This design was run with modified .lib files in place of the original ASAP7 PDK's. Gate delays, capacitances and power were changed (see the excerpt below), so these are not the results of the original ASAP7. The PDK's .lef, .gds and wire RC files are unchanged.

==> config.mk <==
export PLATFORM = asap7
export DESIGN_NAME = game_over_judge
export DESIGN_NICKNAME = d
export VERILOG_FILES = /design/src/rtl/game_pkg.sv /design/src/rtl/game_over_judge_sec_tick.sv /design/src/rtl/game_over_judge.sv
export SDC_FILE = /design/constraint.sdc
export NUM_CORES = 1
export LEC_CHECK = 0
export BUFFER_PORTS_ARGS = -buffer_cell BUFx2_ASAP7_75t_R
export CAP_MARGIN = 15
export CORE_MARGIN = 3
export CORE_UTILIZATION = 25
export CORNER = TC
export CTS_CLUSTER_DIAMETER = 50
export DETAILED_ROUTE_END_ITERATION = 7
export GPL_ROUTABILITY_DRIVEN = 0
export HOLD_SLACK_MARGIN = 12.0
export PLACE_DENSITY = 0.53
export SYNTH_ARGS = -nofsm -noshare
export SYNTH_HDL_FRONTEND = slang
export SYNTH_HIERARCHICAL = 1
export SYNTH_MINIMUM_KEEP_SIZE = 0
export SYNTH_SLANG_ARGS = --single-unit
export TC_NLDM_LIB_FILES = /design/modified/asap7sc7p5t_AO_RVT_TT_nldm_211120.lib /design/modified/asap7sc7p5t_INVBUF_RVT_TT_nldm_220122.lib /design/modified/asap7sc7p5t_OA_RVT_TT_nldm_211120.lib /design/modified/asap7sc7p5t_SIMPLE_RVT_TT_nldm_211120.lib /design/modified/asap7sc7p5t_SEQ_RVT_TT_nldm_220123.lib
==> constraint.sdc <==
# times in ps, capacitances in fF
create_clock -name clk -period 1080 [get_ports clk]
set_clock_uncertainty 5 [all_clocks]
set_input_delay 108 -clock clk [delete_from_list [all_inputs] [get_ports clk]]
set_output_delay 108 -clock clk [all_outputs]
set_load 5 [all_outputs]
==> src/rtl/game_pkg.sv <==
// game_pkg: shared state encoding and counter widths for the game-over judge
package game_pkg;

    typedef enum logic [1:0] {
        IDLE,
        PLAY,
        OVER
    } judge_state_t;

    localparam int LIVES_W = 3;
    localparam int KILLS_W = 8;
    localparam int SCORE_W = 16;

endpackage

==> src/rtl/game_over_judge_sec_tick.sv <==
// sec_tick: divides clk by CLK_HZ into a one-cycle pulse per second while running
module sec_tick #(
    parameter int CLK_HZ = 100_000_000
) (
    input  logic clk,
    input  logic rst_n,
    input  logic i_run,
    output logic o_tick
);

    localparam int CW = (CLK_HZ > 1) ? $clog2(CLK_HZ) : 1;

    logic [CW-1:0] r_cnt;

    assign o_tick = i_run && (r_cnt == CW'(CLK_HZ - 1));

    // cycle counter, restarts whenever the round is not running
    always_ff @(posedge clk or negedge rst_n) begin
        if (!rst_n)
            r_cnt <= '0;
        else
            r_cnt <= (!i_run || o_tick) ? '0 : r_cnt + 1'b1;
    end

endmodule

==> src/rtl/game_over_judge.sv <==
// game_over_judge: tracks lives/kills/score per round and flags game over; optional round timer via GAMEOVER_TIMER_EN
module game_over_judge
    import game_pkg::*;
#(
    parameter int INIT_LIVES   = 3,
    parameter int MAX_LIVES    = 7,
    parameter int KILL_TARGET  = 20,
    parameter int KILL_POINTS  = 10,
    parameter int CLK_HZ       = 100_000_000,
    parameter int TIME_LIMIT_S = 120
) (
    input  logic               clk,
    input  logic               rst_n,
    input  logic               enable_game_classic,
    input  logic               enable_game_infinity,
    input  logic               start_protect,
    input  logic               mytank_hit,
    input  logic [3:0]         enytank_kill,
    input  logic               reward_life,
    output logic               gameover_classic,
    output logic               gameover_infinity,
    output logic               win,
    output logic [LIVES_W-1:0] lives,
    output logic [KILLS_W-1:0] kills,
    output logic [SCORE_W-1:0] score,
    output logic [7:0]         time_left
);

    localparam int KW1 = KILLS_W + 1;
    localparam int SW1 = SCORE_W + 1;

    judge_state_t       r_state, w_next;
    logic               r_mode;
    logic               r_go_c, r_go_i, r_win;
    logic [LIVES_W-1:0] r_lives, w_lives_nx;
    logic [KILLS_W-1:0] r_kills, w_kills_nx;
    logic [SCORE_W-1:0] r_score, w_score_nx;
    logic [KILLS_W:0]   w_kills_sum;
    logic [SCORE_W:0]   w_score_sum;
    logic [2:0]         w_n;
    logic               w_start, w_en_mode, w_both_low;
    logic               w_hit, w_up, w_dn;
    logic               w_lose, w_win, w_timeout;

    assign w_start    = enable_game_classic ^ enable_game_infinity;
    assign w_en_mode  = r_mode ? enable_game_infinity : enable_game_classic;
    assign w_both_low = ~enable_game_classic & ~enable_game_infinity;

    assign w_n = 3'(enytank_kill[0]) + 3'(enytank_kill[1]) + 3'(enytank_kill[2]) + 3'(enytank_kill[3]);

    assign w_kills_sum = {1'b0, r_kills} + KW1'(w_n);
    assign w_kills_nx  = w_kills_sum[KILLS_W] ? '1 : w_kills_sum[KILLS_W-1:0];
    assign w_score_sum = {1'b0, r_score} + SW1'(w_n) * SW1'(KILL_POINTS);
    assign w_score_nx  = w_score_sum[SCORE_W] ? '1 : w_score_sum[SCORE_W-1:0];

    assign w_hit      = mytank_hit & ~start_protect;
    assign w_up       = reward_life & ~w_hit & (r_lives != LIVES_W'(MAX_LIVES));
    assign w_dn       = w_hit & ~reward_life & (r_lives != '0);
    assign w_lives_nx = w_up ? r_lives + 1'b1 : w_dn ? r_lives - 1'b1 : r_lives;

    assign w_lose = (w_lives_nx == '0) | w_timeout;
    assign w_win  = ~r_mode & (w_kills_nx >= KILLS_W'(KILL_TARGET)) & ~w_lose;

`ifdef GAMEOVER_TIMER_EN
    logic       w_tick;
    logic [7:0] r_time_left;

    sec_tick #(.CLK_HZ(CLK_HZ)) u_sec_tick (
        .clk    (clk),
        .rst_n  (rst_n),
        .i_run  (r_state == PLAY),
        .o_tick (w_tick)
    );

    assign w_timeout = r_mode & w_tick & (r_time_left == 8'd1);
    assign time_left = r_time_left;

    // seconds remaining: loaded for infinity rounds, counts down during play, frozen otherwise
    always_ff @(posedge clk or negedge rst_n) begin
        if (!rst_n)
            r_time_left <= '0;
        else if (r_state == IDLE && w_start)
            r_time_left <= enable_game_infinity ? 8'(TIME_LIMIT_S) : 8'd0;
        else if (r_state == PLAY && w_en_mode && r_mode && w_tick && r_time_left != '0)
            r_time_left <= r_time_left - 1'b1;
    end
`else
    assign w_timeout = 1'b0;
    assign time_left = '0;
`endif

    // round state register
    always_ff @(posedge clk or negedge rst_n) begin
        if (!rst_n)
            r_state <= IDLE;
        else
            r_state <= w_next;
    end

    // round sequencing: start on a single enable, end on lose/win, abort on enable drop
    always_comb begin
        w_next = r_state;
        case (r_state)
            IDLE:    w_next = w_start ? PLAY : IDLE;
            PLAY:    w_next = !w_en_mode ? IDLE : (w_lose | w_win) ? OVER : PLAY;
            OVER:    w_next = w_both_low ? IDLE : OVER;
            default: w_next = IDLE;
        endcase
    end

    // round counters and result flags
    always_ff @(posedge clk or negedge rst_n) begin
        if (!rst_n) begin
            r_mode  <= 1'b0;
            r_lives <= '0;
            r_kills <= '0;
            r_score <= '0;
            r_win   <= 1'b0;
            r_go_c  <= 1'b0;
            r_go_i  <= 1'b0;
        end else begin
            case (r_state)
                IDLE: begin
                    if (w_start) begin
                        r_mode  <= enable_game_infinity;
                        r_lives <= LIVES_W'(INIT_LIVES);
                        r_kills <= '0;
                        r_score <= '0;
                        r_win   <= 1'b0;
                    end
                end
                PLAY: begin
                    if (w_en_mode) begin
                        r_lives <= w_lives_nx;
                        r_kills <= w_kills_nx;
                        r_score <= w_score_nx;
                        r_win   <= w_win;
                    end
                end
                OVER: begin
                    r_go_c <= ~w_both_low & ~r_mode;
                    r_go_i <= ~w_both_low & r_mode;
                    if (w_both_low)
                        r_win <= 1'b0;
                end
                default: begin
                    r_go_c <= 1'b0;
                    r_go_i <= 1'b0;
                end
            endcase
        end
    end

    assign gameover_classic  = r_go_c;
    assign gameover_infinity = r_go_i;
    assign win               = r_win;
    assign lives             = r_lives;
    assign kills             = r_kills;
    assign score             = r_score;

endmodule

==> asap7_excerpts/config.mk <==
# Excerpt of asap7/config.mk
# The design's config.mk overrides what is set with ?=.
export DONT_USE_CELLS          = *x1p*_ASAP7* *xp*_ASAP7*
export DONT_USE_CELLS          += SDF* ICG*
export IO_PLACER_H             ?= M4
export IO_PLACER_V             ?= M5
export MIN_ROUTING_LAYER       ?= M2
export MIN_CLK_ROUTING_LAYER   ?= M4
export MAX_ROUTING_LAYER       ?= M7
==> asap7_excerpts/tech.lef <==
# Excerpt of asap7/lef/asap7_tech_1x_201209.lef
LAYER M2
  TYPE ROUTING ;
  DIRECTION HORIZONTAL ;
  WIDTH 0.018 ;
  PITCH 0.045 0.036 ;
END M2
LAYER M3
  TYPE ROUTING ;
  DIRECTION VERTICAL ;
  PITCH 0.036 ;
  WIDTH 0.018 ;
END M3
LAYER M4
  TYPE ROUTING ;
  DIRECTION HORIZONTAL ;
  PITCH 0.048 ;
  WIDTH 0.024 ;
END M4
LAYER M5
  TYPE ROUTING ;
  DIRECTION VERTICAL ;
  PITCH 0.048 ;
  WIDTH 0.024 ;
END M5
LAYER M6
  TYPE ROUTING ;
  DIRECTION HORIZONTAL ;
  PITCH 0.064 ;
  WIDTH 0.032 ;
END M6
LAYER M7
  TYPE ROUTING ;
  DIRECTION VERTICAL ;
  PITCH 0.064 ;
  WIDTH 0.032 ;
  TYPE ROUTING ;
  DIRECTION VERTICAL ;
END M7
# Excerpt of asap7/lef/asap7sc7p5t_28_R_1x_220121a.lef
SITE asap7sc7p5t
  CLASS CORE ;
  SIZE 0.054 BY 0.270 ;
END asap7sc7p5t
==> asap7_excerpts/setRC.tcl <==
# Excerpt of asap7/setRC.tcl
# kohm/um and fF/um, for estimates until the routed wires are extracted.
set_layer_rc -layer M2 -resistance 4.62311E-02 -capacitance 1.84542E-01
set_layer_rc -layer M3 -resistance 3.63251E-02 -capacitance 1.53955E-01
set_layer_rc -layer M4 -resistance 2.03083E-02 -capacitance 1.89434E-01
set_layer_rc -layer M5 -resistance 1.93005E-02 -capacitance 1.71593E-01
set_layer_rc -layer M6 -resistance 1.18619E-02 -capacitance 1.76146E-01
set_layer_rc -layer M7 -resistance 1.25311E-02 -capacitance 1.47030E-01
set_wire_rc -signal -resistance 3.23151E-02 -capacitance 1.73323E-01
set_wire_rc -clock -resistance 5.13971E-02 -capacitance 1.44549E-01
==> asap7_excerpts/modified/cells.lib <==
/* Modified .lib (not the original ASAP7 values) */
/* An excerpt, not the whole library; the values are the modified ones that the flow read. Cells:
   for some kinds of gate, the type with the most instances after synthesis (run 1). It also covers
   part of the worst setup path after layout (run 1). Delay tables are given for some arcs of that
   path, cut to the rows and columns near its slews and loads. Where several tables fit an arc's
   edges, the slowest sets its delay; tables that set no delay on this path are left out. Further
   tables are examples, with their first few index points only. Units and nominal conditions, the
   same in each file, are given once. Other cells, attributes and tables are omitted. */
/* /design/modified/asap7sc7p5t_AO_RVT_TT_nldm_211120.lib (modified) */
library (asap7sc7p5t_AO_RVT_TT_nldm_211120) {
  delay_model : table_lookup;
  capacitive_load_unit (1,ff);
  leakage_power_unit : "1pW";
  time_unit : "1ps";
  voltage_unit : "1V";
  input_threshold_pct_fall : 50;
  input_threshold_pct_rise : 50;
  nom_voltage : 0.7;
  output_threshold_pct_fall : 50;
  output_threshold_pct_rise : 50;
  slew_lower_threshold_pct_fall : 10;
  slew_lower_threshold_pct_rise : 10;
  slew_upper_threshold_pct_fall : 90;
  slew_upper_threshold_pct_rise : 90;
  lu_table_template (delay_template_7x7_x1) {
    variable_1 : input_net_transition;
    variable_2 : total_output_net_capacitance;
  }
  power_lut_template (power_template_7x7_x1) {
    variable_1 : input_transition_time;
    variable_2 : total_output_net_capacitance;
  }
  cell (AO21x1_ASAP7_75t_R) {
    area : 0.08748;
    leakage_power () {
      value : 157.733;
    }
    pin (Y) {
      direction : output;
      function : "(A1 * A2) + (B)";
      timing () {
        related_pin : "A1";
        timing_sense : positive_unate;
        timing_type : combinational;
        cell_rise (delay_template_7x7_x1) {
          index_1 ("5, 10");
          index_2 ("0.72, 1.44, 2.88");
          values ( \
            "19.5211, 23.3525, 30.3147", \
            "20.8182, 24.6478, 31.6036" \
          );
        }
      }
      internal_power () {
        related_pin : "B";
        when : "(!A1 * !A2)";
        rise_power (power_template_7x7_x1) {
          index_1 ("5, 10");
          index_2 ("0.72, 1.44, 2.88");
          values ( \
            "0.082879, 0.0862033, 0.0889249", \
            "0.0794678, 0.0826043, 0.085426" \
          );
        }
      }
    }
    pin (A1) {
      direction : input;
      capacitance : 0.706152;
    }
    pin (A2) {
      direction : input;
      capacitance : 0.723925;
    }
    pin (B) {
      direction : input;
      capacitance : 0.724836;
    }
  }
}
/* /design/modified/asap7sc7p5t_INVBUF_RVT_TT_nldm_220122.lib (modified) */
library (asap7sc7p5t_INVBUF_RVT_TT_nldm_211120) {
  lu_table_template (delay_template_7x7_x1) {
    variable_1 : input_net_transition;
    variable_2 : total_output_net_capacitance;
  }
  power_lut_template (power_template_7x7_x1) {
    variable_1 : input_transition_time;
    variable_2 : total_output_net_capacitance;
  }
  cell (BUFx2_ASAP7_75t_R) {
    area : 0.0729;
    leakage_power () {
      value : 141.883;
    }
    pin (Y) {
      direction : output;
      function : "A";
      timing () {
        related_pin : "A";
        timing_sense : positive_unate;
        timing_type : combinational;
        cell_fall (delay_template_7x7_x1) {
          index_1 ("5, 10");
          index_2 ("1.44, 2.88, 5.76");
          values ( \
            "35.6452, 41.5292, 51.6864", \
            "38.8978, 44.8237, 54.982" \
          );
        }
      }
    }
    pin (A) {
      direction : input;
      capacitance : 0.731962;
    }
  }
  cell (INVx1_ASAP7_75t_R) {
    area : 0.04374;
    leakage_power () {
      value : 59.3442;
    }
    pin (Y) {
      direction : output;
      function : "!A";
      timing () {
        related_pin : "A";
        timing_sense : negative_unate;
        timing_type : combinational;
        cell_fall (delay_template_7x7_x1) {
          index_1 ("20, 40, 80, 160");
          index_2 ("0.72, 1.44");
          values ( \
            "17.3825, 23.0038", \
            "22.8227, 30.6549", \
            "29.8549, 40.7948", \
            "38.7318, 53.7309" \
          );
        }
      }
      internal_power () {
        related_pin : "A";
        rise_power (power_template_7x7_x1) {
          index_1 ("5, 10, 20");
          index_2 ("0.72, 1.44, 2.88");
          values ( \
            "0.122792, 0.126005, 0.128175", \
            "0.117399, 0.12043, 0.121359", \
            "0.115509, 0.117425, 0.121233" \
          );
        }
      }
    }
    pin (A) {
      direction : input;
      capacitance : 0.706718;
    }
  }
}
/* /design/modified/asap7sc7p5t_OA_RVT_TT_nldm_211120.lib (modified) */
library (asap7sc7p5t_OA_RVT_TT_nldm_211120) {
  lu_table_template (delay_template_7x7_x1) {
    variable_1 : input_net_transition;
    variable_2 : total_output_net_capacitance;
  }
  cell (OA21x2_ASAP7_75t_R) {
    area : 0.10206;
    leakage_power () {
      value : 176.044;
    }
    pin (Y) {
      direction : output;
      function : "(A1 * B) + (A2 * B)";
      timing () {
        related_pin : "A2";
        timing_sense : positive_unate;
        timing_type : combinational;
        cell_rise (delay_template_7x7_x1) {
          index_1 ("20, 40, 80");
          index_2 ("1.44, 2.88");
          values ( \
            "38.8763, 44.6228", \
            "47.2097, 53.035", \
            "58.1589, 64.0285" \
          );
        }
      }
    }
    pin (A1) {
      direction : input;
      capacitance : 0.693355;
    }
    pin (A2) {
      direction : input;
      capacitance : 0.731114;
    }
    pin (B) {
      direction : input;
      capacitance : 0.715817;
    }
  }
}
/* /design/modified/asap7sc7p5t_SIMPLE_RVT_TT_nldm_211120.lib (modified) */
library (asap7sc7p5t_SIMPLE_RVT_TT_nldm_211120) {
  lu_table_template (delay_template_7x7_x1) {
    variable_1 : input_net_transition;
    variable_2 : total_output_net_capacitance;
  }
  cell (AND2x2_ASAP7_75t_R) {
    area : 0.08748;
    leakage_power () {
      value : 163.267;
    }
    pin (Y) {
      direction : output;
      function : "(A * B)";
    }
    pin (A) {
      direction : input;
      capacitance : 0.671823;
    }
    pin (B) {
      direction : input;
      capacitance : 0.731588;
    }
  }
  cell (AND4x2_ASAP7_75t_R) {
    area : 0.11664;
    pin (Y) {
      direction : output;
      function : "(A * B * C * D)";
      timing () {
        related_pin : "D";
        timing_sense : positive_unate;
        timing_type : combinational;
        cell_rise (delay_template_7x7_x1) {
          index_1 ("20, 40, 80");
          index_2 ("1.44, 2.88, 5.76, 11.52");
          values ( \
            "44.1333, 49.5837, 58.4041, 73.3824", \
            "47.2918, 52.7444, 61.56, 76.5333", \
            "52.2615, 57.8516, 66.8421, 82.0465" \
          );
        }
      }
    }
    pin (A) {
      direction : input;
      capacitance : 0.825802;
    }
    pin (B) {
      direction : input;
      capacitance : 0.766105;
    }
    pin (C) {
      direction : input;
      capacitance : 0.762669;
    }
    pin (D) {
      direction : input;
      capacitance : 0.786484;
    }
  }
  cell (FAx1_ASAP7_75t_R) {
    area : 0.20412;
    leakage_power () {
      value : 220.677;
    }
    pin (CON) {
      direction : output;
      function : "(!A * !B) + (!A * !CI) + (!B * !CI)";
      timing () {
        related_pin : "CI";
        timing_sense : negative_unate;
        timing_type : combinational;
        when : "(A * !B)";
        cell_fall (delay_template_7x7_x1) {
          index_1 ("20, 40");
          index_2 ("1.44, 2.88, 5.76");
          values ( \
            "27.3749, 37.3943, 56.9247", \
            "35.0211, 45.0333, 64.7993" \
          );
        }
      }
    }
    pin (SN) {
      direction : output;
      function : "(A * B * !CI) + (A * !B * CI) + (!A * B * CI) + (!A * !B * !CI)";
    }
    pin (A) {
      direction : input;
      capacitance : 2.21062;
    }
    pin (B) {
      direction : input;
      capacitance : 2.41602;
    }
    pin (CI) {
      direction : input;
      capacitance : 1.8083;
    }
  }
  cell (NAND2x1_ASAP7_75t_R) {
    area : 0.08748;
    leakage_power () {
      value : 161.487;
    }
    pin (Y) {
      direction : output;
      function : "(!A) + (!B)";
      timing () {
        related_pin : "B";
        timing_sense : negative_unate;
        timing_type : combinational;
        cell_fall (delay_template_7x7_x1) {
          index_1 ("40, 80, 160");
          index_2 ("0.72, 1.44, 2.88");
          values ( \
            "16.2587, 21.293, 29.1905", \
            "20.1362, 26.9488, 37.8257", \
            "24.2805, 33.542, 48.4662" \
          );
        }
      }
    }
    pin (A) {
      direction : input;
      capacitance : 1.0991;
    }
    pin (B) {
      direction : input;
      capacitance : 1.09927;
    }
  }
  cell (NOR2x1_ASAP7_75t_R) {
    area : 0.08748;
    leakage_power () {
      value : 90.2691;
    }
    pin (Y) {
      direction : output;
      function : "(!A * !B)";
    }
    pin (A) {
      direction : input;
      capacitance : 1.39189;
    }
    pin (B) {
      direction : input;
      capacitance : 1.41388;
    }
  }
  cell (NOR2x2_ASAP7_75t_R) {
    area : 0.1458;
    pin (Y) {
      direction : output;
      function : "(!A * !B)";
      timing () {
        related_pin : "B";
        timing_sense : negative_unate;
        timing_type : combinational;
        cell_rise (delay_template_7x7_x1) {
          index_1 ("20, 40, 80");
          index_2 ("2.88, 5.76");
          values ( \
            "25.2958, 34.4246", \
            "32.3832, 44.1594", \
            "41.9196, 57.9367" \
          );
        }
      }
    }
    pin (A) {
      direction : input;
      capacitance : 2.6838;
    }
    pin (B) {
      direction : input;
      capacitance : 2.85065;
    }
  }
  cell (OR3x1_ASAP7_75t_R) {
    area : 0.08748;
    leakage_power () {
      value : 117.556;
    }
    pin (Y) {
      direction : output;
      function : "(A) + (B) + (C)";
    }
    pin (A) {
      direction : input;
      capacitance : 0.733471;
    }
    pin (B) {
      direction : input;
      capacitance : 0.685797;
    }
    pin (C) {
      direction : input;
      capacitance : 0.686152;
    }
  }
  cell (OR4x1_ASAP7_75t_R) {
    area : 0.10206;
    pin (Y) {
      direction : output;
      function : "(A) + (B) + (C) + (D)";
      timing () {
        related_pin : "D";
        timing_sense : positive_unate;
        timing_type : combinational;
        cell_fall (delay_template_7x7_x1) {
          index_1 ("40, 80");
          index_2 ("1.44, 2.88, 5.76, 11.52");
          values ( \
            "63.0181, 71.8135, 86.6097, 113.014", \
            "69.7504, 78.8946, 93.9325, 120.573" \
          );
        }
      }
    }
    pin (A) {
      direction : input;
      capacitance : 0.739257;
    }
    pin (B) {
      direction : input;
      capacitance : 0.6843;
    }
    pin (C) {
      direction : input;
      capacitance : 0.679243;
    }
    pin (D) {
      direction : input;
      capacitance : 0.703368;
    }
  }
  cell (TIEHIx1_ASAP7_75t_R) {
    area : 0.04374;
    leakage_power () {
      value : 0.850528;
    }
    pin (H) {
      direction : output;
      function : "1";
    }
  }
  cell (XNOR2x2_ASAP7_75t_R) {
    area : 0.16038;
    leakage_power () {
      value : 359.536;
    }
    pin (Y) {
      direction : output;
      function : "(A * B) + (!A * !B)";
    }
    pin (A) {
      direction : input;
      capacitance : 1.06992;
    }
    pin (B) {
      direction : input;
      capacitance : 1.03438;
    }
  }
  cell (XOR2x2_ASAP7_75t_R) {
    area : 0.16038;
    pin (Y) {
      direction : output;
      function : "(A * !B) + (!A * B)";
      timing () {
        related_pin : "B";
        timing_sense : negative_unate;
        timing_type : combinational;
        when : "A";
        cell_rise (delay_template_7x7_x1) {
          index_1 ("80, 160, 320");
          index_2 ("1.44, 2.88, 5.76, 11.52");
          values ( \
            "87.8827, 94.2844, 105.27, 125.366", \
            "108.069, 114.515, 125.52, 145.666", \
            "137.244, 143.679, 154.761, 174.927" \
          );
        }
      }
    }
    pin (A) {
      direction : input;
      capacitance : 1.01292;
    }
    pin (B) {
      direction : input;
      capacitance : 1.06923;
    }
  }
}
/* /design/modified/asap7sc7p5t_SEQ_RVT_TT_nldm_220123.lib (modified) */
library (asap7sc7p5t_SEQ_RVT_TT_nldm_220123) {
  lu_table_template (delay_template_7x7) {
    variable_1 : input_net_transition;
    variable_2 : total_output_net_capacitance;
  }
  power_lut_template (passive_power_template_7x1) {
    variable_1 : input_transition_time;
  }
  cell (DFFASRHQNx1_ASAP7_75t_R) {
    area : 0.37908;
    leakage_power () {
      value : 435.718;
    }
    pin (QN) {
      direction : output;
      function : "IQN";
      timing () {
        related_pin : "CLK";
        timing_sense : non_unate;
        timing_type : rising_edge;
        cell_rise (delay_template_7x7) {
          index_1 ("5, 10");
          index_2 ("0.72, 1.44, 2.88");
          values ( \
            "102.572, 112.945, 130.003", \
            "106.021, 116.391, 133.461" \
          );
        }
      }
    }
    pin (CLK) {
      direction : input;
      capacitance : 0.587882;
      internal_power () {
        when : "(!D * !RESETN * !SETN * !QN)";
        rise_power (passive_power_template_7x1) {
          index_1 ("5, 10, 20");
          values ( \
            "0.152198, 0.150542, 0.14776" \
          );
        }
      }
    }
    pin (D) {
      direction : input;
      capacitance : 0.713332;
    }
    pin (RESETN) {
      direction : input;
      capacitance : 0.939533;
    }
    pin (SETN) {
      direction : input;
      capacitance : 1.3709;
    }
    ff (IQN,IQNN) {
      clear : "!SETN";
      clocked_on : "CLK";
      next_state : "!D";
      preset : "!RESETN";
    }
  }
}
The following results are with the modified .lib, not the original.
Yosys cells after proc, flatten, opt, wreduce, memory -nomap -nowiden
Index checks and enable logic that the tools add are counted.
{ "op_classes": {"add_sub_neg": 7, "mul": 1, "div": 0, "magnitude_cmp": 1, "eq_ne": 6, "shifts": 0, "muxes": 25, "bitwise": 20, "reduce_logical": 9} }
{ "ops": {"columns": ["operator", "count"], "rows": [
  ["16-bit two-way mux", 3],
  ["16-bit one-hot mux with 2 select lines", 1],
  ["8-bit two-way mux", 3],
  ["16-bit by 7-bit adder with 17-bit output", 1],
  ["8-bit one-hot mux with 2 select lines", 1],
  ["3-bit two-way mux", 4],
  ["1-bit AND", 10],
  ["8-bit by 3-bit adder with 9-bit output", 1],
  ["8-bit by 5-bit greater-or-equal comparator with 1-bit output, second input constant", 1],
  ["1-bit inverter", 8],
  ["3-bit by 3-bit multiplier with 6-bit output, second input constant", 1],
  ["2-bit two-way mux", 3],
  ["2-bit != test, second input constant", 3],
  ["2-bit one-hot mux with 3 select lines", 1],
  ["3-bit one-hot mux with 2 select lines", 1],
  ["3-bit nonzero test", 2],
  ["1-bit two-way mux", 5],
  ["1-bit one-hot mux with 2 select lines", 2],
  ["4-bit AND reduction", 1],
  ["2-bit by 1-bit adder with 3-bit output", 1],
  ["3-bit by 1-bit adder with 3-bit output", 1],
  ["3-bit by 1-bit adder with 3-bit output, second input constant", 1],
  ["3-bit logical NOT", 1],
  ["3-bit != test, second input constant", 1],
  ["other kinds (12)", 12]
]} }
{ "word_totals": {"regBits": 33, "latch_bits": 0, "ramBits": 0, "rom_bits": 0, "input_bits": 11, "output_inout_bits": 38, "word_cells": 77, "n_memories": 0} }

Depth between registers and ports, before layout
Gate-level depths: netlist (run 1).
{ "logic_depth": {"word_depth": 13, "ltp_mapped": 17, "ltp_nobuf": 16} }

Worst setup path after synthesis (run 1)
Ideal clock, no wire load.
{ "synth_timing": {"path_type": "input -> register", "from": "input port enytank_kill[1]", "to": "register r_score[3], in the netlist score[3]", "setup_ps": 50.6, "arrival_ps": 987.1, "t_required_ps": 1024.4, "slack_ps": 37.3, "path_stages": 17, "path_buffers": 1, "path_cell_list": "INVx1 > FAx1 > XOR2x2 > NAND2x1 > FAx1 > INVx1 > MAJx2 > MAJx2 > INVx1 > FAx1 > OR4x1 > OR2x6 > NOR2x2 > AND4x2 > AND4x2 > BUFx6f > AO221x2"} }
{ "synth_between": {"elab_chain_len": 8} }
{ "synth_lines": {"columns": ["element", "line", "text"], "rows": [
  ["start: declaration", "game_over_judge.sv:18", "input logic [3:0] enytank_kill,"],
  ["1-bit by 1-bit adder with 2-bit output", "game_over_judge.sv:49", "assign w_n = 3'(enytank_kill[0]) + 3'(enytank_kill[1]) + 3'(enytank_kill[2]) + 3'(enytank_kill[3]);"],
  ["2-bit by 1-bit adder with 3-bit output", "game_over_judge.sv:49", null],
  ["3-bit by 1-bit adder with 3-bit output", "game_over_judge.sv:49", null],
  ["3-bit by 3-bit multiplier with 6-bit output", "game_over_judge.sv:53", "assign w_score_sum = {1'b0, r_score} + SW1'(w_n) * SW1'(KILL_POINTS);"],
  ["16-bit by 7-bit adder with 17-bit output", "game_over_judge.sv:53", null],
  ["16-bit two-way mux", "game_over_judge.sv:54", "assign w_score_nx = w_score_sum[SCORE_W] ? '1 : w_score_sum[SCORE_W-1:0];"],
  ["16-bit two-way mux", "game_over_judge.sv:133", "if (w_en_mode) begin"],
  ["16-bit one-hot mux with 2 select lines", "game_over_judge.sv:122", "case (r_state)"],
  ["end signal: assignment", "game_over_judge.sv:136", "r_score <= w_score_nx;"],
  ["end: declaration", "game_over_judge.sv:37", "logic [SCORE_W-1:0] r_score, w_score_nx;"]
]} }
Every way passes these cells. The select of a mux whose other input is x is not followed.
A chain may end at the register's enable or synchronous reset.

Worst setup path in the final report (run 1)
{ "layout_timing": {"from": "input port enytank_kill[1]", "to": "register r_score[0], in the netlist score[0]"} }
The elaborated chain is that of the path after synthesis.

The excerpt's cells in the synthesized netlist (run 1)
{ "synth_cells_by_type": {"columns": ["cell_type", "count", "area_um2"], "rows": [
  ["INVx1", 47, 2.056],
  ["DFFASRHQNx1", 33, 12.510],
  ["AO21x1", 26, 2.274],
  ["OR3x1", 19, 1.662],
  ["OA21x2", 15, 1.531],
  ["AND2x2", 13, 1.137],
  ["BUFx2", 13, 0.948],
  ["NAND2x1", 10, 0.875],
  ["NOR2x1", 10, 0.875],
  ["FAx1", 5, 1.021],
  ["OR4x1", 4, 0.408],
  ["XNOR2x2", 3, 0.481],
  ["XOR2x2", 3, 0.481],
  ["AND4x2", 2, 0.233],
  ["NOR2x2", 1, 0.146],
  ["TIEHIx1", 1, 0.044],
  ["types not in the excerpt (20)", 54, 6.663],
  ["total", 259, 33.344]
]} }

Cell delays on the worst setup path of the routed design (run 1)
Loads are pin plus wire capacitance. Wire resistance can move a delay away from a plain table lookup.
{ "layout_launch": {"path_type": "input -> register", "input_arrival_ps": 108.0} }
{ "layout_arcs": {"columns": ["cell_type", "arc", "edges", "wire_delay_in_ps", "input_transition_ps", "fanout", "load_fF", "arc_delay_ps"], "rows": [
  ["BUFx2", "A -> Y", "fall -> fall", 0.1, 0.3, 1, 0.75, 29.7],
  ["INVx1", "A -> Y", "fall -> rise", 0.1, 14.0, 1, 2.54, 30.0],
  ["FAx1", "B -> SN", "rise -> fall", 0.2, 44.8, 4, 4.43, 138.1],
  ["XOR2x2", "B -> Y", "fall -> rise", 0.5, 155.7, 3, 3.84, 116.9],
  ["NAND2x1", "B -> Y", "rise -> fall", 0.5, 43.5, 1, 1.90, 24.3],
  ["FAx1", "CI -> CON", "fall -> rise", 0.1, 30.2, 2, 1.70, 40.6],
  ["INVx1", "A -> Y", "rise -> fall", 0.1, 69.6, 1, 0.76, 28.6],
  ["MAJx2", "A -> Y", "fall -> fall", 0.1, 32.8, 1, 1.23, 40.0],
  ["MAJx2", "C -> Y", "fall -> fall", 0.1, 14.8, 1, 0.76, 33.5],
  ["INVx1", "A -> Y", "fall -> rise", 0.0, 14.2, 1, 1.86, 25.5],
  ["FAx1", "CI -> CON", "rise -> fall", 0.2, 34.8, 2, 1.72, 34.9],
  ["OR4x1", "D -> Y", "fall -> fall", 0.1, 52.8, 3, 3.37, 76.5],
  ["OR2x6", "B -> Y", "fall -> fall", 0.2, 46.7, 4, 5.66, 51.6],
  ["NOR2x2", "B -> Y", "fall -> rise", 0.6, 24.2, 4, 3.94, 30.2],
  ["AND4x2", "D -> Y", "rise -> rise", 0.3, 64.0, 4, 4.04, 59.2],
  ["AND4x2", "D -> Y", "rise -> rise", 0.5, 35.0, 12, 10.59, 72.0],
  ["OA21x2", "A2 -> Y", "rise -> rise", 1.4, 70.1, 1, 0.76, 52.6]
]} }
{ "layout_capture": {"arrival_ps": 997.4, "t_required_ps": 1160.3, "slack_ps": 162.9} }

The following results are with the modified .lib, not the original.
==> summary.txt, run 1 <==
Floorplan
  • Die Width: 17.5 µm
  • I/O pin total: 49
  • Die height: 17.5 µm
  • Core area: 127 µm²
  • Initial Utilization: 0.262
  • Full die area: 308 µm²
  • Row count: 41

Finish
  • Reg area: 12.5 µm²
  • Commonest non-fill, non-tap cell in the layout: INVx1
  • Ant diodes: 0
  • Most frequent cells in the layout: INVx1, BUFx2, DFFASRHQNx1, TIEHIx1, AO21x1
  • Nets: 352
  • Layout area overhead: 22.7%
  • Share of layout cells above drive strength 1: 0.306
  • Multi-input logic area: 17.5 µm²
  • Finished Layout Cells: 419
  • Filler cells: 654

Synth
  • Synthesized-area fraction occupied by adder cells: 0.0385
  • Syn_area_per_cell: 0.129 µm²
  • XOR/XNOR Fraction of Synth Area: 0.0289
  • Post-synthesis sequential area ratio: 0.375
  • Register bit total from synthesis: 33
  • Simple-gate portion of the synthesized area: 0.209
  • Synth area leaders: DFFASRHQNx1, AO21x1, INVx1
  • Largest family of logic cells by synthesized area: compound AO/OA/AOI/OAI gates
  • FFs w/ async S/R, synth: 1.00
  • Ys flop type: DFFASRHQNx1
  • Compound-Gate Fraction of Synth Area: 0.247
  • Cell Area, Synth: 33.3 µm²
  • Distinct cells, synth: 36
  • Top-area cell type share of the netlist area: 0.375
  • Yosys top cell by area: DFFASRHQNx1
  • Gate Count Post-Synth: 259
  • Yosys warns: 32

CTS
  • Root Buffer Master: BUFx4
  • Insertion delay to the later sink of the worst-skew pair: 122 ps
  • Gates resized, CTS repair: 0
  • CTS sink cnt: 33
  • Hold_buf cts: 0
  • CTS tree: done
  • Post-CTS setup buffers: 0
  • CTS Buf Count: 5
  • Htree depth: 2
  • CTS clock-pin slew for the worst setup and hold paths: 49 ps
  • CTS Buffer Depth: 2

Pwr
  • Leakage: 35.6 nW
  • Power Density: 4590 nW/µm²
  • VDD IR-drop max: 0.830 mV

Global route
  • Vias in the first global route: 2,258
  • Global route overflow: 0
  • Largest net degree at the start of global routing: 34
  • Total track usage: 0.0303
  • First-pass GRT wire length: 1190 µm

Setup path
  • Worst-path maximum fanout: 12
  • Crit path max-delay family: simple AND/OR/NAND/NOR gates
  • Worst setup SP type: primary input
  • CP Cell Sequence: BUFx2 > INVx1 > FAx1 > XOR2x2 > NAND2x1 > FAx1 > INVx1 > MAJx2 > MAJx2 > INVx1 > FAx1 > OR4x1 > OR2x6 > NOR2x2 > AND4x2 > AND4x2 > OA21x2
  • Worst path bufs/invs: 4
  • Worst Path Arrival: 997 ps
  • Data required time at the worst endpoint: 1160 ps
  • Crit-path slowest cell: FAx1
  • Worst Setup End Kind: register
  • Critical path class: in2reg
  • Crit path largest cell delay: 138 ps

Route
  • M4 WL: 119 µm
  • DR WL M3: 331 µm
  • Residual DRC count: 0
  • Antenna Nets Post-Route: 0
  • Drt via density: 6.02
  • Post-Route WL: 784 µm
  • M2 wire length: 310 µm
  • 1st-pass router iterations: 4
  • Avg WL per Cell: 1.87 µm
  • DR iter-0 viols: 91
  • Via count: 2,524

Flow run
  • Max-cap violation count: 0

Place
  • Port Buf Inserts: 40
  • Post-DP HPWL: 620 µm
  • Placed insts: 411

Timing
  • Crit share post-route: 0.849
  • Worst slew pin tran: 264 ps
  • Setup violators final: 0
  • Max Freq: 1090 MHz
  • Final-report max-slew violation count: 0
  • Fin. Hold Viols: 0
  • Unrepaired setup endpoints after global routing: false
  • Min cycle time layout: 917 ps
  • TNS Setup: 0 ps
  • Max transition margin: 0.174

Min path
  • Min-Delay Path Class: in2async

Outcome
  • Status: complete, no violations
-- final cells by class --
type / instances / share of cell area
multi-input cells: 162 / 0.427
flip-flops and latches: 33 / 0.306
repair buffers: 46 / 0.0841
well taps: 82 / 0.0584
inverters: 47 / 0.0502
tie cells: 41 / 0.0438
clock buffers: 8 / 0.0303
-- sequential cells by signal, indices dropped and copies added, names as in the netlist --
register,cells
r_state,2
win,1
r_mode,1
gameover_classic,1
lives,3
gameover_infinity,1
score,16
kills,8
-- stage by stage --
| stage | area (µm²) | hold WS [ps] | utilization | setup WS, ps | total power, mW |
|---|---|---|---|---|---|
| after floorplan | 35.1 | 60.7 | - | 37.3 | 0.135 |
| after global routing | 40.9 | 18.2 | 0.321 | 122 | 0.198 |
| after detailed placement | 39.7 | 126 | 0.312 | 17.9 | 0.157 |
| after global placement | 39.7 | 124 | 0.312 | 29.0 | 0.156 |
| after CTS | 40.9 | 19.8 | 0.321 | 161 | 0.190 |
| final | 40.9 | 14.8 | 0.321 | 163 | 0.188 |
-- routing by layer --
metal,share of wire,global-route usage
M2,0.40,0.0684
M3,0.42,0.0531
M4,0.15,0.0212
M5,0.029,0.00630
M6,0,0
M7,0,0
-- kinds of logic after synthesis --
family / count (synthesis)
other: 2
adders and majority gates: 7
AOI/OAI and AO/OA: 74
xor gates and xnor gates: 6
buffers and inverters: 62
DFF: 33
and+or+nand+nor: 75
-- power breakdown --
group | leakage, nW | switching [mW] | internal [mW] | total, mW
Clock | 1.79 | 0.0162 | 0.0172 | 0.0334
Sequential | 7.70 | 0.0165 | 0.0245 | 0.0410
Combinational | 26.1 | 0.0728 | 0.0405 | 0.113
Total | 35.6 | 0.105 | 0.0822 | 0.188
-- cell usage after synthesis (3+ instances only) --
cell type and count:
INVx1 47, DFFASRHQNx1 33, AO21x1 26, OR3x1 19, OA21x2 15, AND2x2 13, BUFx2 13, AND3x1 11
NAND2x1 10, NOR2x1 10, OAI21x1 8, AO221x1 5, FAx1 5, OA211x2 5, OR4x1 4, AO22x1 3
AOI22x1 3, XNOR2x2 3, XOR2x2 3
-- final timing paths --
check	start	to	slack [ps]	cells after the start
setup reg to reg	score[1]	score[0]	254	14
min in group clk	enable_game_infinity	r_mode	33	2
max in group asynchronous	rst_n	r_mode	988	2
hold reg to reg	score[15]	score[15]	123	1
setup / recovery	enytank_kill[1]	score[0]	163	17
hold / removal	rst_n	score[14]	15	2
-- worst register-to-register path, stage by stage, from the launching register on --
cell,delay [ps]
DFFASRHQNx1,147
INVx1,63
NAND2x1,28
FAx1,41
INVx1,29
MAJx2,40
MAJx2,34
INVx1,26
FAx1,35
OR4x1,77
OR2x6,52
NOR2x2,31
AND4x2,59
AND4x2,72
OA21x2,54
No activity file was read; power rests on OpenSTA's default activity.
==> run 2: changes to the inputs <==
ABC_AREA = 1   (was not set)
clock period = 860 ps   (was 1080 ps; I/O delays follow)
The following results are with the modified .lib, not the original.
==> summary.txt, run 2 <==
Timing
  • Max transition margin: 0.235
  • Unrepaired setup endpoints after global routing: false
  • Setup violators final: 0
  • Min cycle time layout: 786 ps
  • TNS Setup: 0 ps
  • Crit share post-route: 0.914
  • Min setup slack post-route: 73.9 ps
  • Final-report max-slew violation count: 0
  • Fin. Hold Viols: 0
  • Worst slew pin tran: 245 ps
  • Max Freq: 1270 MHz

Setup path
  • WP depth: 19
  • Register-to-Register Path Depth: 13
  • R2r endpoint: score[14]
  • Worst Setup End Kind: register
  • Crit path max-delay family: simple AND/OR/NAND/NOR gates
  • Worst path bufs/invs: 4
  • CP most frequent cell: FAx1
  • FF-to-FF setup slack: 150 ps
  • CP Cell Sequence: BUFx2 > INVx8 > FAx1 > BUFx3 > BUFx6f > NAND2x2 > AO21x1 > FAx1 > MAJx2 > MAJx2 > FAx1 > NOR2x1 > AND3x2 > AND3x1 > AND3x2 > AND2x4 > NOR2x1 > OR3x1 > OAI21x1
  • Worst setup SP type: primary input
  • Crit-path slowest cell: FAx1
  • Worst-path maximum fanout: 5
  • Data required time at the worst endpoint: 936 ps
  • Crit path largest cell delay: 73 ps
  • Critical path class: in2reg
  • Reg2reg start: score[1]
  • Worst Path Arrival: 863 ps

Outcome
  • Status: complete, no violations

Global route
  • Vias in the first global route: 2,436
  • Global route overflow: 0
  • Total track usage: 0.0314
  • Largest net degree at the start of global routing: 34
  • First-pass GRT wire length: 1250 µm

Route
  • Avg WL per Cell: 1.76 µm
  • 1st-pass router iterations: 4
  • Via count: 2,543
  • DR iter-0 viols: 42
  • Antenna Nets Post-Route: 0
  • Drt via density: 5.75
  • Post-Route WL: 777 µm
  • Residual DRC count: 0

Place
  • Port Buf Inserts: 40
  • Post-DP HPWL: 634 µm
  • Setup Slack @ Placement: -118 ps
  • Placed insts: 430
  • Placed cell area: 42.0 µm²

Pwr
  • Leakage: 40.5 nW
  • Power consumption: 193 µW
  • Clk network pwr share: 0.191
  • Sequential power share: 0.191
  • Power Density: 4450 nW/µm²
  • Cell-internal power: 82.9 µW
  • P_sw: 110 µW
  • Combinational share of power: 0.618
  • Sw Share: 0.571
  • VDD IR-drop max: 0.793 mV

CTS
  • CTS Buf Count: 5
  • CTS tree: done
  • Root Buffer Master: BUFx4
  • Htree depth: 2
  • Gates resized, CTS repair: 0
  • CTS clock-pin slew for the worst setup and hold paths: 49 ps
  • CTS Buffer Depth: 2
  • Insertion delay to the later sink of the worst-skew pair: 121 ps
  • CTS sink cnt: 33

Floorplan
  • Core area: 131 µm²
  • Initial Utilization: 0.257
  • Die Width: 17.6 µm
  • I/O pin total: 49
  • Die height: 17.6 µm
  • Row count: 42
  • Full die area: 310 µm²

Synth
  • Register bit total from synthesis: 33
  • Synth cell count leaders: INVx1, DFFASRHQNx1, AO21x1, NAND2x1, AND3x1
  • Top-area cell type share of the netlist area: 0.372
  • Cell Area, Synth: 33.7 µm²
  • Post-synthesis sequential area ratio: 0.372
  • Simple-gate portion of the synthesized area: 0.186
  • Syn_area_per_cell: 0.128 µm²
  • FFs w/ async S/R, synth: 1.00
  • Ys flop type: DFFASRHQNx1
  • XOR/XNOR Fraction of Synth Area: 0.0286
  • Distinct cells, synth: 32
  • Compound-Gate Fraction of Synth Area: 0.258
  • Gate Count Post-Synth: 264
  • Yosys warns: 32
  • Yosys top cell by area: DFFASRHQNx1
  • Synth area leaders: DFFASRHQNx1, INVx1, AO21x1
  • Synthesized-area fraction occupied by adder cells: 0.0381
  • Largest family of logic cells by synthesized area: compound AO/OA/AOI/OAI gates
  • Most common cell in the netlist: INVx1

Finish
  • Nets: 373
  • Filler cells: 669
  • Ant diodes: 0
  • Share of layout cells above drive strength 1: 0.316
  • Fin area: 43.5 µm²
  • Commonest non-fill, non-tap cell in the layout: INVx1
  • Finished Layout Cells: 442
  • Layout area overhead: 29.1%
  • Most frequent cells in the layout: INVx1, BUFx2, DFFASRHQNx1, TIEHIx1, AO21x1
  • Max FFs per register: 16

Min path
  • Min-Delay Path Class: in2async

Flow run
  • Max-cap violation count: 0
run 2: cell types whose count changed in the layout (fill, tap and decap cells not counted), sizes merged, moves of 6 or more:
cell | previous run | this run
BUF | 54 | 68
OA21 | 15 | 4
AO32 | 2 | 8
NAND2 | 10 | 23
AO22 | 3 | 10
AND3 | 11 | 17
AOI21 | 1 | 12
INV | 47 | 62
NOR2 | 11 | 5
OR3 | 19 | 4
run 2: layout make-up:
type                    count  area (µm²)  area share
repair buffers             60        4.69       0.108
multi-input cells         152        17.3       0.398
flip-flops and latches     33        12.5       0.288
tie cells                  41        1.79      0.0413
clock buffers               8        1.06      0.0245
inverters                  64        3.66      0.0842
well taps                  84        2.45      0.0564
run 2: through the flow:
step	hold WS, ps	utilization
2_1_floorplan	38.7	-
3_5_place_dp	113	0.321
3_3_place_gp	111	0.321
6_report	23.2	0.332
5_1_grt	27.4	0.332
4_1_cts	33.8	0.330
run 2: kinds of logic (layout without fill, tap and decap cells):
logic type	after synthesis	in the layout
compound gates	77	77
xor+xnor	6	6
flops	33	33
other cells	2	41
buf+inv	77	132
simple gates	62	62
fa+ha+maj	7	7
run 2: layer usage:
layer	track usage	up-vias	wire [µm]
M1	-	992	-
M2	0.0639	1403	290
M3	0.0610	116	365
M4	0.0194	32	90
M5	0.00916	0	30
M6	0	0	0
M7	0	-	0
run 2: worst max path at each step:
stage,start,endpoint,slack (ps)
floorplan,enytank_kill[1],score[14],-66
global placement,enytank_kill[0],score[4],-108
detailed placement,enytank_kill[0],score[4],-118
CTS,enytank_kill[0],score[14],10
global route,enytank_kill[0],score[14],51
finish,enytank_kill[1],score[14],74
run 2: repair_timing:
action,4_1_cts,5_1_grt
setup buffers,0,2
hold buffers,2,0
endpoints found under the hold margin,34,0
endpoints found under the setup margin,0,2
run 2: worst register-to-register path, delay by kind of cell, from the launching register on:
family	cells	stage delay (ps)
adder cells (fa/ha/maj)	4	158
AND/OR/NAND/NOR	7	282
AO/OA/AOI/OAI	2	71
flip-flops	1	159
run 2: power groups by stage:
stage               sequential (mW)  combinational, mW  clock, mW
floorplan                    0.0365             0.0985          0
global placement             0.0377              0.120          0
detailed placement           0.0377              0.121          0
CTS                          0.0370              0.121     0.0378
global route                 0.0377              0.127     0.0392
finish                       0.0369              0.120     0.0370
==> run 3: changes to the inputs <==
BUFFER_PORTS_ARGS = not set   (was -buffer_cell BUFx2_ASAP7_75t_R)
DONT_BUFFER_PORTS = 1   (was not set)
PLACE_DENSITY = 0.5   (was 0.53)
The following results are with the modified .lib, not the original.
==> summary.txt, run 3 (synthesis gave the netlist of run 2 again) <==
Setup path
  • Worst setup SP type: primary input
  • Crit path largest cell delay: 174 ps
  • Critical path class: in2reg
  • CP Cell Sequence: INVx8 > FAx1 > INVx2 > NAND2x2 > AO21x1 > FAx1 > MAJx2 > MAJx2 > FAx1 > NOR2x1 > AND3x2 > AND3x1 > AND3x2 > AND2x4 > NOR2x1 > OR3x1 > OAI21x1
  • Worst Setup End Kind: register
  • Worst-path maximum fanout: 5
  • Worst Path Arrival: 877 ps
  • Crit-path slowest cell: FAx1
  • CP most frequent cell: FAx1
  • Register-to-Register Path Depth: 13
  • Data required time at the worst endpoint: 937 ps

Route
  • Antenna Nets Post-Route: 0
  • DR iter-0 viols: 54
  • Residual DRC count: 0
  • 1st-pass router iterations: 4
  • DR WL M3: 380 µm
  • Post-Route WL: 792 µm
  • Via count: 2,394
  • M4 WL: 108 µm
  • Avg WL per Cell: 1.98 µm
  • M2 wire length: 256 µm
  • Drt via density: 6.00

Finish
  • Commonest non-fill, non-tap cell in the layout: INVx1
  • Ant diodes: 0
  • Most frequent cells in the layout: INVx1, DFFASRHQNx1, TIEHIx1
  • Finished Layout Cells: 399
  • Final Core Density: 0.306
  • Share of layout cells above drive strength 1: 0.219
  • Layout area overhead: 19.2%
  • Nets: 330
  • Max FFs per register: 16
  • Filler cells: 643
  • Fin area: 40.1 µm²

Place
  • Post-DP HPWL: 625 µm
  • Placed cell area: 38.5 µm²
  • Port Buf Inserts: 0
  • Placed insts: 382
  • Setup Slack @ Placement: -73.5 ps

CTS
  • Htree depth: 2
  • CTS Buf Count: 5
  • CTS clock-pin slew for the worst setup and hold paths: 48 ps
  • CTS sink cnt: 33
  • Root Buffer Master: BUFx4
  • Post-CTS setup buffers: 0
  • Insertion delay to the later sink of the worst-skew pair: 122 ps
  • CTS Buffer Depth: 2
  • CTS tree: done

Pwr
  • Sequential power share: 0.204
  • Cell-internal power: 71.0 µW
  • Power Density: 4470 nW/µm²
  • Leakage: 35.4 nW
  • VDD IR-drop max: 0.924 mV
  • Clk network pwr share: 0.178
  • Combinational share of power: 0.617
  • P_sw: 108 µW
  • Sw Share: 0.604

Timing
  • Min setup slack post-route: 60.2 ps
  • Max Freq: 1250 MHz
  • Max transition margin: 0.252
  • Worst slew pin tran: 239 ps
  • Final-report max-slew violation count: 0
  • Final hold slack: 17.6 ps
  • Setup violators final: 0
  • Crit share post-route: 0.930
  • Min cycle time layout: 800 ps
  • Unrepaired setup endpoints after global routing: false
  • Fin. Hold Viols: 0

Global route
  • Total track usage: 0.0314
  • Largest net degree at the start of global routing: 34
  • First-pass GRT wire length: 1210 µm
  • Global route overflow: 0
  • Vias in the first global route: 2,294

Min path
  • Hold depth: 3
  • Min-Delay Path Class: in2reg

Floorplan
  • I/O pin total: 49
  • Initial Utilization: 0.257
  • Full die area: 310 µm²
  • Row count: 42
  • Die height: 17.6 µm
  • Core area: 131 µm²
  • Die Width: 17.6 µm

Outcome
  • Status: complete, no violations

Flow run
  • Max-cap violation count: 0
run 3: cell count changes in the layout (fill, tap and decap cells not counted):
cell / before / now
INVx4: 0 / 1
BUFx3: 17 / 7
BUFx2: 42 / 7
BUFx8: 2 / 3
INVx1: 52 / 53
BUFx10: 1 / 0
run 3: critical path, delay by kind of cell:
| family | cells | cell delay, ps |
|---|---|---|
| adder cells (fa/ha/maj) | 5 | 338 |
| AND/OR/NAND/NOR | 8 | 324 |
| AO/OA/AOI/OAI | 2 | 62 |
| buffers and inverters | 2 | 63 |
run 3: worst paths after layout:
path | start | end | slack (ps)
min reg2reg | kills[7] | kills[7] | 108
max in group asynchronous | rst_n | score[3] | 772
max | enytank_kill[1] | score[14] | 60
min in group asynchronous | rst_n | kills[4] | 23
max reg2reg | score[1] | score[14] | 130
min | enable_game_infinity | kills[7] | 18
run 3: area by class of cell:
class                           instances  area [µm²]  area share
Multi-Input combinational cell        152        17.3       0.431
Clock inverter                          2       0.131     0.00327
Clock buffer                            6       0.685      0.0171
Tie cell                               41        1.79      0.0447
Timing Repair Buffer                   17        1.62      0.0403
Sequential cell                        33        12.5       0.312
Inverter                               64        3.66      0.0912
Tap cell                               84        2.45      0.0610
run 3: power groups by stage:
stage / clock network [mW] / logic (mW) / registers, mW
after CTS: 0.0331 / 0.113 / 0.0368
after floorplan: 0 / 0.0985 / 0.0365
after global placement: 0 / 0.110 / 0.0375
after global routing: 0.0343 / 0.117 / 0.0375
after detailed placement: 0 / 0.110 / 0.0375
final: 0.0319 / 0.111 / 0.0367
run 3: repair_timing:
item,4_1_cts,5_1_grt
hold endpoints to repair,44,0
hold buffers,9,0
endpoints found under the setup margin,0,0
run 3: per-layer routing:
| layer | GRT usage | part of all wire | vias up |
|---|---|---|---|
| M1 | - | - | 906 |
| M2 | 0.0558 | 0.32 | 1315 |
| M3 | 0.0636 | 0.48 | 130 |
| M4 | 0.0228 | 0.14 | 43 |
| M5 | 0.0115 | 0.059 | 0 |
| M6 | 0 | 0 | 0 |
| M7 | 0 | 0 | - |
run 3: through the flow:
stage	total power [mW]	TNS, ps
global route	0.189	0
CTS	0.183	0
detailed placement	0.148	-656
finish	0.179	0
floorplan	0.135	-452
global placement	0.147	-524
